<file path="config.mk">
export PLATFORM = asap7
export DESIGN_NAME = seq_mag_comparator
export DESIGN_NICKNAME = d
export VERILOG_FILES = /design/src/rtl/seq_mag_comparator.sv
export SDC_FILE = /design/constraint.sdc
export NUM_CORES = 1
export LEC_CHECK = 0
export BUFFER_PORTS_ARGS = -buffer_cell BUFx2_ASAP7_75t_R
export CAP_MARGIN = 20
export CORE_AREA = 1 1 6.7 11.1
export CORNER = BC
export CTS_CLUSTER_DIAMETER = 50
export CTS_CLUSTER_SIZE = 25
export DETAILED_ROUTE_END_ITERATION = 7
export DIE_AREA = 0 0 7.7 12.1
export GPL_TIMING_DRIVEN = 1
export PLACE_DENSITY = 0.88
export SYNTH_ARGS = -nofsm -noshare
export SYNTH_HDL_FRONTEND = slang
export SYNTH_SLANG_ARGS = --single-unit
</file>
<file path="constraint.sdc">
# times in ps, capacitances in fF
create_clock -name clk -period 180 [get_ports clk]
set_input_delay 36 -clock clk [delete_from_list [all_inputs] [get_ports clk]]
set_output_delay 36 -clock clk [all_outputs]
set_load 0.5 [all_outputs]
</file>
<file path="src/rtl/seq_mag_comparator.sv">
// Multi-cycle magnitude comparator: walks two operands MSB-first, DIGIT bits per
// clock, and stops at the first differing digit. Signed operands are compared by
// flipping both MSBs at capture, which turns two's-complement order into unsigned order.
module seq_mag_comparator #(
   parameter int unsigned WIDTH = 16,
   parameter int unsigned DIGIT = 4
) (
   input  logic             clk,
   input  logic             rst_n,
   input  logic             start,
   input  logic             signed_mode,
   input  logic [WIDTH-1:0] A,
   input  logic [WIDTH-1:0] B,
   output logic             busy,
   output logic             done,
   output logic             gt,
   output logic             eq,
   output logic             sm
);

   localparam int unsigned NDIG = WIDTH / DIGIT;
   localparam int unsigned IdxW = (NDIG > 1) ? $clog2(NDIG) : 1;
   localparam logic [IdxW-1:0] LastIdx = IdxW'(NDIG - 1);
   localparam logic [WIDTH-1:0] MsbMask = WIDTH'(1) << (WIDTH - 1);

   typedef enum logic [1:0] {StIdle, StCmp, StDone} state_t;

   state_t            state;
   logic [WIDTH-1:0]  a_sh;
   logic [WIDTH-1:0]  b_sh;
   logic [IdxW-1:0]   dig_idx;
   logic [DIGIT-1:0]  a_dig;
   logic [DIGIT-1:0]  b_dig;

   // Current digit under comparison is always the top of each shift register.
   always_comb begin
      a_dig = a_sh[WIDTH-1 -: DIGIT];
      b_dig = b_sh[WIDTH-1 -: DIGIT];
   end

   // Control FSM with registered busy/done and result flags.
   always_ff @(posedge clk or negedge rst_n) begin
      if (!rst_n) begin
         state   <= StIdle;
         a_sh    <= '0;
         b_sh    <= '0;
         dig_idx <= '0;
         busy    <= 1'b0;
         done    <= 1'b0;
         gt      <= 1'b0;
         eq      <= 1'b0;
         sm      <= 1'b0;
      end else begin
         done <= 1'b0;
         unique case (state)
            StIdle: begin
               if (start) begin
                  a_sh    <= signed_mode ? (A ^ MsbMask) : A;
                  b_sh    <= signed_mode ? (B ^ MsbMask) : B;
                  dig_idx <= '0;
                  busy    <= 1'b1;
                  state   <= StCmp;
               end
            end
            StCmp: begin
               a_sh <= a_sh << DIGIT;
               b_sh <= b_sh << DIGIT;
               if (a_dig != b_dig) begin
                  gt    <= (a_dig > b_dig);
                  sm    <= (a_dig < b_dig);
                  eq    <= 1'b0;
                  done  <= 1'b1;
                  state <= StDone;
               end else if (dig_idx == LastIdx) begin
                  gt    <= 1'b0;
                  sm    <= 1'b0;
                  eq    <= 1'b1;
                  done  <= 1'b1;
                  state <= StDone;
               end else begin
                  dig_idx <= dig_idx + IdxW'(1);
               end
            end
            StDone: begin
               busy  <= 1'b0;
               state <= StIdle;
            end
            default: begin
               busy  <= 1'b0;
               state <= StIdle;
            end
         endcase
      end
   end

endmodule

</file>
<file path="asap7_excerpts/config.mk">
# Some lines of asap7/config.mk
# A value set with ?= is a default, which the design's own settings replace.
export DONT_USE_CELLS          = *x1p*_ASAP7* *xp*_ASAP7*
export DONT_USE_CELLS          += SDF* ICG*
export PLACE_DENSITY ?= 0.60
export MIN_ROUTING_LAYER       ?= M2
export MIN_CLK_ROUTING_LAYER   ?= M4
export MAX_ROUTING_LAYER       ?= M7
</file>
<file path="asap7_excerpts/tech.lef">
# Some lines of asap7/lef/asap7_tech_1x_201209.lef
LAYER M1
  TYPE ROUTING ;
  DIRECTION VERTICAL ;
  PITCH 0.036 ;
  WIDTH 0.018 ;
END M1
LAYER M2
  TYPE ROUTING ;
  DIRECTION HORIZONTAL ;
  WIDTH 0.018 ;
  PITCH 0.045 0.036 ;
END M2
LAYER M3
  TYPE ROUTING ;
  DIRECTION VERTICAL ;
  PITCH 0.036 ;
  WIDTH 0.018 ;
END M3
LAYER M4
  TYPE ROUTING ;
  DIRECTION HORIZONTAL ;
  PITCH 0.048 ;
  WIDTH 0.024 ;
END M4
LAYER M5
  TYPE ROUTING ;
  DIRECTION VERTICAL ;
  PITCH 0.048 ;
  WIDTH 0.024 ;
END M5
LAYER M6
  TYPE ROUTING ;
  DIRECTION HORIZONTAL ;
  PITCH 0.064 ;
  WIDTH 0.032 ;
END M6
LAYER M7
  TYPE ROUTING ;
  DIRECTION VERTICAL ;
  PITCH 0.064 ;
  WIDTH 0.032 ;
  TYPE ROUTING ;
  DIRECTION VERTICAL ;
END M7
# Some lines of asap7/lef/asap7sc7p5t_28_R_1x_220121a.lef
SITE asap7sc7p5t
  CLASS CORE ;
  SIZE 0.054 BY 0.270 ;
END asap7sc7p5t
</file>
<file path="asap7_excerpts/setRC.tcl">
# Some lines of asap7/setRC.tcl
# kohm/um and fF/um, for estimates until the routed wires are extracted.
set_layer_rc -layer M2 -resistance 4.62311E-02 -capacitance 1.84542E-01
set_layer_rc -layer M3 -resistance 3.63251E-02 -capacitance 1.53955E-01
set_layer_rc -layer M4 -resistance 2.03083E-02 -capacitance 1.89434E-01
set_layer_rc -layer M5 -resistance 1.93005E-02 -capacitance 1.71593E-01
set_layer_rc -layer M6 -resistance 1.18619E-02 -capacitance 1.76146E-01
set_layer_rc -layer M7 -resistance 1.25311E-02 -capacitance 1.47030E-01
set_wire_rc -signal -resistance 3.23151E-02 -capacitance 1.73323E-01
set_wire_rc -clock -resistance 5.13971E-02 -capacitance 1.44549E-01
</file>
<file path="asap7_excerpts/cells.lib">
/* Parts of the Liberty data used for synthesis and timing (excerpt, values as in the source).
   Cells: for some kinds of gate, the type with the most total area after synthesis of run 1. Some
   cells of the worst setup path after layout of run 1 are included. Some of that path's arcs have
   their delay table, with only the index points near the path's slews and loads. Of an arc's
   conditions, only those that set its delay on the path are kept. The other tables are samples, cut
   to their first index points. Units and nominal conditions, the same in each file, are given once.
   Everything else is left out. */
/* asap7/lib/NLDM/asap7sc7p5t_AO_RVT_FF_nldm_211120.lib.gz */
library (asap7sc7p5t_AO_RVT_FF_nldm_211120) {
  delay_model : table_lookup;
  capacitive_load_unit (1,ff);
  leakage_power_unit : "1pW";
  time_unit : "1ps";
  voltage_unit : "1V";
  nom_temperature : 0;
  nom_voltage : 0.77;
  operating_conditions (PVT_0P77V_0C) {
    process : 1;
    temperature : 0;
    voltage : 0.77;
  }
  lu_table_template (delay_template_7x7_x1) {
    variable_1 : input_net_transition;
    variable_2 : total_output_net_capacitance;
  }
  cell (AO32x2_ASAP7_75t_R) {
    area : 0.13122;
    pin (Y) {
      direction : output;
      function : "(A1 * A2 * A3) + (B1 * B2)";
      max_capacitance : 92.16;
      timing () {
        related_pin : "B1";
        timing_sense : positive_unate;
        timing_type : combinational;
        when : "(A1 * A2 * !A3 * B2)";
        cell_rise (delay_template_7x7_x1) {
          index_1 ("10, 20");
          index_2 ("1.44, 2.88");
          values ( \
            "22.4405, 25.5606", \
            "25.3464, 28.4376" \
          );
        }
      }
    }
    pin (A1) {
      direction : input;
      capacitance : 0.561922;
    }
    pin (A2) {
      direction : input;
      capacitance : 0.469544;
    }
    pin (A3) {
      direction : input;
      capacitance : 0.517215;
    }
    pin (B1) {
      direction : input;
      capacitance : 0.487359;
    }
    pin (B2) {
      direction : input;
      capacitance : 0.443631;
    }
  }
  cell (AOI21x1_ASAP7_75t_R) {
    area : 0.11664;
    leakage_power () {
      value : 80.7926;
    }
    pin (Y) {
      direction : output;
      function : "(!A1 * !B) + (!A2 * !B)";
      max_capacitance : 23.04;
    }
    pin (A1) {
      direction : input;
      capacitance : 1.23979;
    }
    pin (A2) {
      direction : input;
      capacitance : 1.08977;
    }
    pin (B) {
      direction : input;
      capacitance : 1.24162;
    }
  }
}
/* asap7/lib/NLDM/asap7sc7p5t_INVBUF_RVT_FF_nldm_220122.lib.gz */
library (asap7sc7p5t_INVBUF_RVT_FF_nldm_211120) {
  cell (INVx1_ASAP7_75t_R) {
    area : 0.04374;
    leakage_power () {
      value : 32.6162;
    }
    pin (Y) {
      direction : output;
      function : "!A";
      max_capacitance : 46.08;
    }
    pin (A) {
      direction : input;
      capacitance : 0.683716;
    }
  }
}
/* asap7/lib/NLDM/asap7sc7p5t_OA_RVT_FF_nldm_211120.lib.gz */
library (asap7sc7p5t_OA_RVT_FF_nldm_211120) {
  cell (OA211x2_ASAP7_75t_R) {
    area : 0.11664;
    leakage_power () {
      value : 109.87;
    }
    pin (Y) {
      direction : output;
      function : "(A1 * B * C) + (A2 * B * C)";
      max_capacitance : 92.16;
    }
    pin (A1) {
      direction : input;
      capacitance : 0.541166;
    }
    pin (A2) {
      direction : input;
      capacitance : 0.570419;
    }
    pin (B) {
      direction : input;
      capacitance : 0.437017;
    }
    pin (C) {
      direction : input;
      capacitance : 0.447261;
    }
  }
}
/* asap7/lib/NLDM/asap7sc7p5t_SIMPLE_RVT_FF_nldm_211120.lib.gz */
library (asap7sc7p5t_SIMPLE_RVT_FF_nldm_250407) {
  lu_table_template (delay_template_7x7) {
    variable_1 : input_net_transition;
    variable_2 : total_output_net_capacitance;
  }
  cell (AND4x2_ASAP7_75t_R) {
    area : 0.11664;
    pin (Y) {
      direction : output;
      function : "(A * B * C * D)";
      max_capacitance : 92.16;
      timing () {
        related_pin : "A";
        timing_sense : positive_unate;
        timing_type : combinational;
        cell_rise (delay_template_7x7) {
          index_1 ("10, 20");
          index_2 ("2.88, 5.76, 11.52");
          values ( \
            "28.2908, 33.6164, 42.599", \
            "30.9214, 36.2378, 45.2048" \
          );
        }
      }
    }
    pin (A) {
      direction : input;
      capacitance : 0.656848;
    }
    pin (B) {
      direction : input;
      capacitance : 0.613642;
    }
    pin (C) {
      direction : input;
      capacitance : 0.611367;
    }
    pin (D) {
      direction : input;
      capacitance : 0.629098;
    }
  }
  cell (NAND2x1_ASAP7_75t_R) {
    area : 0.08748;
    cell_leakage_power : 73.0228;
    leakage_power () {
      value : 73.0228;
    }
    pin (Y) {
      direction : output;
      function : "(!A) + (!B)";
      max_capacitance : 46.08;
    }
    pin (A) {
      direction : input;
      capacitance : 1.07898;
    }
    pin (B) {
      direction : input;
      capacitance : 1.08055;
    }
  }
  cell (XNOR2x1_ASAP7_75t_R) {
    area : 0.17496;
    pin (Y) {
      direction : output;
      function : "(A * B) + (!A * !B)";
      max_capacitance : 46.08;
      timing () {
        related_pin : "A";
        timing_sense : positive_unate;
        timing_type : combinational;
        when : "B";
        cell_rise (delay_template_7x7) {
          index_1 ("10, 20, 40");
          index_2 ("0.72, 1.44");
          values ( \
            "15.6553, 17.0891", \
            "18.3108, 19.7479", \
            "22.0157, 23.4673" \
          );
        }
      }
    }
    pin (A) {
      direction : input;
      capacitance : 1.68122;
    }
    pin (B) {
      direction : input;
      capacitance : 1.69924;
    }
  }
}
/* asap7/lib/NLDM/asap7sc7p5t_SEQ_RVT_FF_nldm_220123.lib */
library (asap7sc7p5t_SEQ_RVT_FF_nldm_220123) {
  lu_table_template (delay_template_7x7) {
    variable_1 : input_net_transition;
    variable_2 : total_output_net_capacitance;
  }
  power_lut_template (passive_power_template_7x1) {
    variable_1 : input_transition_time;
  }
  cell (DFFASRHQNx1_ASAP7_75t_R) {
    area : 0.37908;
    leakage_power () {
      value : 190.671;
    }
    pin (QN) {
      direction : output;
      function : "IQN";
      max_capacitance : 46.08;
      timing () {
        related_pin : "CLK";
        timing_sense : non_unate;
        timing_type : rising_edge;
        cell_rise (delay_template_7x7) {
          index_1 ("10, 20, 40, 80");
          index_2 ("2.88, 5.76");
          values ( \
            "47.8334, 57.5094", \
            "50.5411, 60.2201", \
            "54.4694, 64.1477", \
            "59.6159, 69.2883" \
          );
        }
      }
    }
    pin (CLK) {
      direction : input;
      capacitance : 0.503152;
      internal_power () {
        when : "(!D * !RESETN * !SETN * !QN)";
        rise_power (passive_power_template_7x1) {
          index_1 ("5, 10");
          values ( \
            "0.3345, 0.32966" \
          );
        }
      }
    }
    pin (D) {
      direction : input;
      capacitance : 0.623429;
    }
    pin (RESETN) {
      direction : input;
      capacitance : 0.802909;
    }
    pin (SETN) {
      direction : input;
      capacitance : 1.16446;
    }
    ff (IQN,IQNN) {
      clear : "!SETN";
      clocked_on : "CLK";
      next_state : "!D";
      preset : "!RESETN";
    }
  }
}
</file>
=== After elaboration in Yosys (flattened, before gate mapping) ===
Cells that the tools add are included.

* Logic and storage cells: 54
* Input bits: 36
* Bits in registers: 41
* Output and inout bits: 5

* Multiplexer cells: 24
* Bitwise logic cells: 3
* Equal/unequal tests: 7
* Magnitude comparators: 2
* Add/subtract/negate cells: 1
* Reduce and logical (&&, ||, !) cells: 8

{| class="wikitable"
|+ Operators with widths
! kind !! number
|-
| 2-to-1 mux 16 bit || 4
|-
| case mux 16 bit (2 select lines) || 2
|-
| 2-to-1 mux 2 bit || 6
|-
| 2-to-1 mux 1 bit || 9
|-
| case mux 2 bit (2 select lines) || 2
|-
| AND reduction 2 bit || 4
|-
| != test 2 bit, second input constant || 3
|-
| greater-than comparator 4 bit || 1
|-
| < comparator 4 bit || 1
|-
| != test 4 bit || 1
|-
| AND reduction 4 bit || 1
|-
| nonzero test 2 bit || 2
|-
| != test 3 bit, second input constant || 1
|-
| inverter 1 bit || 3
|-
| adder 2 x 1 -> 2 bit, second input constant || 1
|-
| == test 2 x 1 -> 1 bit, second input constant || 1
|-
| == test 2 bit, second input constant || 1
|-
| logical NOT 2 bit || 1
|-
| case mux 1 bit (2 select lines) || 1
|}

=== Longest topological paths before layout ===
Gate-level depths: netlist of run 1.

* Depth in word-level cells: 4
* Depth in mapped cells: 6
* Mapped depth without buffers: 5

=== Worst setup path after synthesis of run 1 ===
No wires, ideal clock.

* Path type: register to register
* Start point: reg state[0]
* End point: reg a_sh[10]
* Path slack: 7.4 ps
* Arrival: 157.4 ps
* Path buffers: 1
* Data required time: 164.8 ps
* Library setup time: 15.2 ps
* Stages on the path, launching flop included: 7
* Period minus slack after synthesis: 172.6 ps
* Path through: DFFASRHQNx1 INVx3 NAND2x2 BUFx6f NAND2x1 OA211x2 AOI21x1

* Word-level cells in the longest chain between the ends: 3

{| class="wikitable"
|+ RTL lines
! item !! RTL line !! source
|-
| start, declared || 28 || <nowiki>state_t state;</nowiki>
|-
| start signal, assigned || 44 || <nowiki>state <= StIdle;</nowiki>
|-
| start signal, assigned || 62 || <nowiki>state <= StCmp;</nowiki>
|-
| start signal, assigned || 73 || <nowiki>state <= StDone;</nowiki>
|-
| == test 2 x 1 -> 1 bit or logical NOT 2 bit (tied branches) || 55 || <nowiki>unique case (state)</nowiki>
|-
| nonzero test 2 bit (no source line) or != test 2 bit (tied branches) || n/a ||
|-
| AND reduction 2 bit (no source line) || n/a ||
|-
| end signal, assigned || 58 || <nowiki>a_sh <= signed_mode ? (A ^ MsbMask) : A;</nowiki>
|-
| end signal, assigned || 66 || <nowiki>a_sh <= a_sh << DIGIT;</nowiki>
|-
| end, declared || 29 || <nowiki>logic [WIDTH-1:0] a_sh;</nowiki>
|}

Parallel ways exist; a longest one is shown, timed or not.
A chain may end at the register's enable or synchronous reset.

=== Worst setup path after layout of run 1 ===
* Start point: reg b_sh[12]
* End point: reg gt

* Word-level cells in the longest chain between the ends: 3

{| class="wikitable"
|+ RTL lines
! item !! RTL line !! source
|-
| start, declared || 30 || <nowiki>logic [WIDTH-1:0] b_sh;</nowiki>
|-
| start signal, assigned || 59 || <nowiki>b_sh <= signed_mode ? (B ^ MsbMask) : B;</nowiki>
|-
| start signal, assigned || 67 || <nowiki>b_sh <= b_sh << DIGIT;</nowiki>
|-
| parallel branches: the longest is 3 deep, another holds greater-than comparator 4 bit || n/a ||
|-
| end signal, assigned || 69 || <nowiki>gt <= (a_dig > b_dig);</nowiki>
|-
| end, declared || 16 || <nowiki>output logic gt,</nowiki>
|}

Several ways; the timed one is not identified.

=== Use of the excerpt's cells after synthesis of run 1 ===
{| class="wikitable"
|+ Instances and area
! cell type !! number !! area of all instances (um^2)
|-
| DFFASRHQNx1 || 41 || 15.542
|-
| AOI21x1 || 23 || 2.683
|-
| OA211x2 || 23 || 2.683
|-
| NAND2x1 || 25 || 2.187
|-
| INVx1 || 21 || 0.919
|-
| XNOR2x1 || 4 || 0.700
|-
| AO32x2 || 1 || 0.131
|-
| AND4x2 || 1 || 0.117
|-
| types not in the excerpt (21) || 46 || 5.220
|-
| total || 185 || 30.181
|}

=== Slew, load and delay along the final worst setup path of run 1 ===
Extracted parasitics: loads include the wires, and delays are computed at the effective capacitance, not at the whole load.

* Path type: register to register
* Launch clock arrival: 40.1 ps

{| class="wikitable"
|+ Arc by arc
! cell type !! timing arc !! transitions !! wire delay to the input (ps) !! slew at the input (ps) !! fanout !! load capacitance (fF) !! cell delay (ps) !! arrival at the output (ps)
|-
| DFFASRHQNx1 || CLK -> QN || rise -> rise || 0.0 || 27.9 || 3 || 4.12 || 56.1 || 96.2
|-
| XNOR2x1 || A -> Y || rise -> rise || 0.4 || 35.7 || 1 || 0.81 || 21.4 || 117.9
|-
| AND4x2 || A -> Y || rise -> rise || 0.1 || 17.0 || 4 || 5.05 || 33.7 || 151.8
|-
| OAI21x1 || B -> Y || rise -> fall || 0.8 || 24.2 || 3 || 3.88 || 18.2 || 170.7
|-
| NAND2x2 || B -> Y || fall -> rise || 0.3 || 26.3 || 2 || 1.43 || 11.2 || 182.2
|-
| AO32x2 || B1 -> Y || rise -> rise || 0.1 || 12.2 || 1 || 0.98 || 22.0 || 204.3
|}

* Arrival: 204.4 ps
* Data required time: 208.4 ps
* Path slack: 4.0 ps

==> impl_metrics.toml, run 1 <==
[run_status]
run_status = "finished clean"

[drt]
via_count = 2084
routed_wl_microns = 553
ant_nets = 0
viasPerCell = 5.971
wirelength_m2_microns = 156
wl_per_cell_microns = 1.585
post-route-drc-count = 0
wl_m3_microns = 315
drtIter0Drc = 70
m4_length_microns = 49
dr.pass1.iters = 4

[critical_path]
startpoint = "b_sh[12]"
r2r_slack_ps = 4
crit_fanout = 4
startpoint_type = "flip-flop"
critPathCaptureType = "flip-flop"
crit_end = "gt"
r2r_cells = 5
reg2reg_from = "b_sh[12]"
cp.required_ps = 208
crit_arrival_ps = 204
rr_endpoint = "gt"
path_class = "flip-flop to flip-flop"

[clocking]
cts_buffer_depth = 2
root_buffer = "BUFx2"
cts_made_buffers = 5
ctsResizeCount = 0
clock-sinks = 41
path_clk_slew_ps = 28
clkLatencyLatePin_ps = 41
cts_tree = "built"
htreeDepth = 2

[final_layout]
finalNetCount = 310
n_antenna_cell = 0
final_core_util_pct = 67.46
drive_gt1_share_pct = 34.18
multiInputGateArea_sq_um = 12.61
ff_latch_area_sq_um = 15.54
area_growth_pct = 26.62
fin_area_sq_um = 38.21
nFillCells = 283
final_cells = 349

[yosys]
synth_async_sr_flop_share_pct = 100.0
synth_top_area_share_pct = 51.50
synth.avg_cell_area_sq_um = 0.1631
yosysMostFrequentCell = "DFFASRHQNx1"
synthCells = 185
synth_warnings = 1
synth_area_leader_cell = "DFFASRHQNx1"
synthTopCellsByCount = "41 x DFFASRHQNx1, 25 x NAND2x1, 23 x AOI21x1, 23 x OA211x2, 21 x INVx1"
ys_ff_latch = 41
syn_area_sq_um = 30.18
synth.distinct_cells = 29
ys_seq_area_share_pct = 51.50
synth_ff_type = "DFFASRHQNx1"
synthTopCellsByArea = "DFFASRHQNx1 51%, AOI21x1 8.9%, OA211x2 8.9%"

[power]
p_per_area_nw_per_um2 = 44930
vdd.ir_drop.worst_v = 0.02169
p_leak_nw = 16.35
p_total_mw = 1.717

[die]
die_area_sq_um = 93.17
ioPinCount = 41
die_w_microns = 7.700
design.core.area_sq_um = 56.64
start_util_pct = 53.28
die_y_microns = 12.10
rows = 37

[timing]
fin_ws_ps = 3.989
slew_headroom_pct = 79.32
fmax_mhz = 5681
whs_ps = 4.316
rsz0062_at_grt = "no"
finalMaxSlewViolations = 0
tightestPinTransition_ps = 66.18
fin_crit_ps = 176.0
hold_viol_final = 0
post-route-period-util_pct = 97.78
final.setup_skew_ps = 5.223
tns_ps = 0
setup_violations = 0

[global_routing]
m2_usage_pct = 13.96
grt_pass1_wl_microns = 893
busiest_layer = "M3"
grt_use_m4_pct = 2.373
grt_pass1_vias = 2013
grt_start_max_net_pins = 33
grt_usage_pct = 7.558
grt_use_m3_pct = 16.60
overflow = 0

[place]
place_area_sq_um = 37.15
place_congestion = 0.4975
io_buffers = 40
hpwlAfterDp_microns = 427.1
place_inst = 339
post-place-ws_ps = 7.952

[worst_hold_path]
hold_path_class = "input pin to flip-flop"

[run]
cap_viol_max_count = 0
## how the worst min path moves through the flow
stage,slack (ps),endpoint,start,cells past startpoint
2_1_floorplan,19,a_sh[0],rst_n,0
3_3_place_gp,38,sm,sm,1
3_5_place_dp,39,a_sh[5],a_sh[5],1
4_1_cts,0.2,sm,rst_n,1
5_1_grt,2,b_sh[0],B[0],2
6_report,4,b_sh[0],B[0],2
## logic make-up after synthesis
group	count (synthesis)	synth area share (%)
flip-flops	41	51.50
other	1	0.1449
AND/OR/NAND/NOR	35	10.87
XOR/XNOR	6	3.382
buffers and inverters	33	6.570
AO/OA/AOI/OAI	69	27.54
## cell type report
| cell class | instances | share of cell area (%) |
|---|---|---|
| well taps | 74 | 5.647 |
| clock buffers | 8 | 2.366 |
| flip-flops and latches | 41 | 40.67 |
| multi-input cells | 110 | 33.00 |
| repair buffers | 53 | 11.03 |
| tie cells | 41 | 4.693 |
| inverters | 22 | 2.594 |
## cells in the final DEF, fill, tap and decap left out
master        n
NOR2x1        2
BUFx6f        3
OA21x2        1
AO22x1       10
OAI22x1       3
INVx3         1
AO221x1       1
INVx1        21
OR3x1         1
AOI22x1       1
NAND3x1       1
AND4x2        1
TIEHIx1      41
NAND2x1      25
AO32x2        1
XNOR2x1       4
AO32x1        1
BUFx3         9
DFFASRHQNx1  41
BUFx12        2
OAI21x1       2
OA211x2      23
AND2x2        1
OA22x2        1
BUFx2        47
AOI21x1      23
AND3x1        2
NAND2x2       2
AO21x1        2
XNOR2x2       2
## metal layers
metal / vias up / share of wire (%)
M1: 771 / -
M2: 1158 / 28
M3: 125 / 57
M4: 30 / 8.9
M5: 0 / 5.6
M6: 0 / 0
M7: - / 0
## worst max-delay path, stage by stage (launching register included)
cell and delay (ps):
DFFASRHQNx1 56, XNOR2x1 21, AND4x2 34, OAI21x1 18
NAND2x2 11, AO32x2 22
## flip-flops by register name, summed over array words and instances, names as in the netlist
name,cells
done,1
sm,1
dig_idx,2
state,2
busy,1
gt,1
b_sh,16
a_sh,16
eq,1
## where the power goes
part / leakage (nW) / switching, mW / total (mW) / internal [mW]
clock: 0.718 / 0.111 / 0.231 / 0.120
combinational: 10.9 / 0.402 / 0.777 / 0.375
sequential: 4.77 / 0.141 / 0.709 / 0.568
## what timing repair did
item | CTS | global route
endpoints found under the setup margin | 0 | 1
endpoints found under the hold margin | 0 | 11
setup buffers | 0 | 1
hold buffers | 0 | 1
Note: power is estimated with default switching activity, not from simulation.
==> run 2: changes to the inputs <==
- SETUP_SLACK_MARGIN: not set -> 20.0
- TNS_END_PERCENT: not set -> 10
==> run 2 against run 1 <==
Effect of this change: worst hold slack better by 0.66 ps; power is 1.8% lower; final cell count up 0.86%; sequential power down 1%; clock power is 29% lower; core utilization is 0.18 points lower; register-to-register slack improved by 11 ps; combinational power rose by 5.5%; largest cell class unchanged; highest routed layer unchanged.
==> impl_metrics.toml, run 2 (synthesized netlist as in run 1, its figures left out) <==
[drt]
post-route-drc-count = 0
dr.pass1.iters = 3
drtIter0Drc = 76
ant_nets = 0
wirelength_m2_microns = 161
routed_wl_microns = 532
m4_length_microns = 48
wl_per_cell_microns = 1.511
viasPerCell = 5.835
via_count = 2054
wl_m3_microns = 294

[worst_hold_path]
hold_path_class = "input pin to flip-flop"
whs_path_depth = 2

[final_layout]
reg.largest.list = "a_sh: 16 flops, b_sh: 16 flops"
layout_commonest_cell = "BUFx2"
fin_area_sq_um = 38.11
drive_gt1_share_pct = 34.89
ff_latch_area_sq_um = 15.54
final_cell_mix = "48 x BUFx2, 41 x DFFASRHQNx1, 41 x TIEHIx1"
final_cells = 352
area_growth_pct = 26.28
multiInputGateArea_sq_um = 12.61
n_antenna_cell = 0
nFillCells = 302
finalNetCount = 313

[clocking]
ctsResizeCount = 0
cts_buffer_depth = 2
htreeDepth = 2
clkLatencyLatePin_ps = 39
clock-sinks = 41
path_clk_slew_ps = 26
cts.hold.buffers_added = 0
cts_tree = "built"
cts_made_buffers = 5
root_buffer = "BUFx2"

[timing]
hold_viol_final = 0
setup_violations = 0
slew_headroom_pct = 55.98
final.setup_skew_ps = 3.238
fin_crit_ps = 165.3
whs_ps = 4.975
rsz0062_at_grt = "yes"
fmax_mhz = 6050
finalMaxSlewViolations = 0
tightestPinTransition_ps = 140.9
tns_ps = 0
post-route-period-util_pct = 91.83

[critical_path]
crit_fanout = 14
crit_arrival_ps = 191
startpoint_type = "flip-flop"
path_class = "flip-flop to flip-flop"
cp.required_ps = 206
r2r_cells = 6
critPathCaptureType = "flip-flop"

[global_routing]
grt_usage_pct = 7.580
grt_start_max_net_pins = 42
overflow = 0
grt_pass1_vias = 2078
grt_pass1_wl_microns = 910
grt_use_m4_pct = 2.553
grt_use_m3_pct = 16.06
m2_usage_pct = 14.71
busiest_layer = "M3"

[power]
vdd.ir_drop.worst_v = 0.02082
p_leak_nw = 16.20
p_per_area_nw_per_um2 = 44220

[die]
rows = 37
start_util_pct = 53.28
die_area_sq_um = 93.17
ioPinCount = 41
design.core.area_sq_um = 56.64
die_y_microns = 12.10
die_w_microns = 7.700

[place]
place_inst = 339
place_area_sq_um = 37.09
hpwlAfterDp_microns = 394.3
place_congestion = 0.5322
io_buffers = 40

[run_status]
run_status = "finished clean"

[run]
cap_viol_max_count = 0
run 2: cell count changes in the layout (fill, tap and decap cells not counted):
cell    change
BUFx12      -2
BUFx2       +1
BUFx3       +5
BUFx6f      -1
run 2: per-layer routing:
metal | up-vias | part of all wire [%]
M1 | 776 | -
M2 | 1139 | 30
M3 | 112 | 55
M4 | 27 | 9.0
M5 | 0 | 5.1
M6 | 0 | 0
M7 | - | 0
run 2: path summary, 6_finish.rpt:
path                       startpoint        to  slack, ps
min                              A[0]   a_sh[0]          5
min in group asynchronous       rst_n      busy         16
min reg2reg                   a_sh[4]   a_sh[4]         39
max reg2reg                  state[0]  b_sh[11]         15
max in group asynchronous       rst_n   b_sh[5]        131
max                          state[0]  b_sh[11]         15
run 2: where the power goes:
| group | internal (mW) | total (mW) | switching [mW] |
|---|---|---|---|
| Combinational | 0.403 | 0.820 | 0.417 |
| Clock | 0.0587 | 0.165 | 0.106 |
| Sequential | 0.569 | 0.700 | 0.132 |
| Total | 1.03 | 1.69 | 0.655 |
run 2: what timing repair did:
action                                  CTS  global route
hold endpoints to repair                  0             0
endpoints found under the setup margin   32            37
pin swaps                                 2             0
cloned                                    0             0
setup buffers                             5             0
run 2: area by class of cell:
| cell class | instances | area share [%] |
|---|---|---|
| Sequential cell | 41 | 40.78 |
| Multi-Input combinational cell | 110 | 33.09 |
| Timing Repair Buffer | 56 | 11.63 |
| Tap cell | 74 | 5.662 |
| Tie cell | 41 | 4.705 |
| Inverter | 22 | 2.601 |
| Clock buffer | 8 | 1.530 |
run 2: worst max-delay path, cell delays in order (launching register included):
cell         delay [ps]
DFFASRHQNx1          52
INVx3                11
NAND2x2              13
BUFx3                26
NAND2x1               8
OA211x2              29
AOI21x1               9
run 2: metrics by stage:
stage / setup WS, ps / util [%] / power (mW)
after floorplan: 8.065 / - / 1.359
after global placement: 13.24 / 65.48 / 1.483
after detailed placement: 11.03 / 65.48 / 1.500
after CTS: 16.37 / 67.28 / 1.687
after global routing: 9.203 / 67.28 / 1.747
final: 14.71 / 67.28 / 1.685
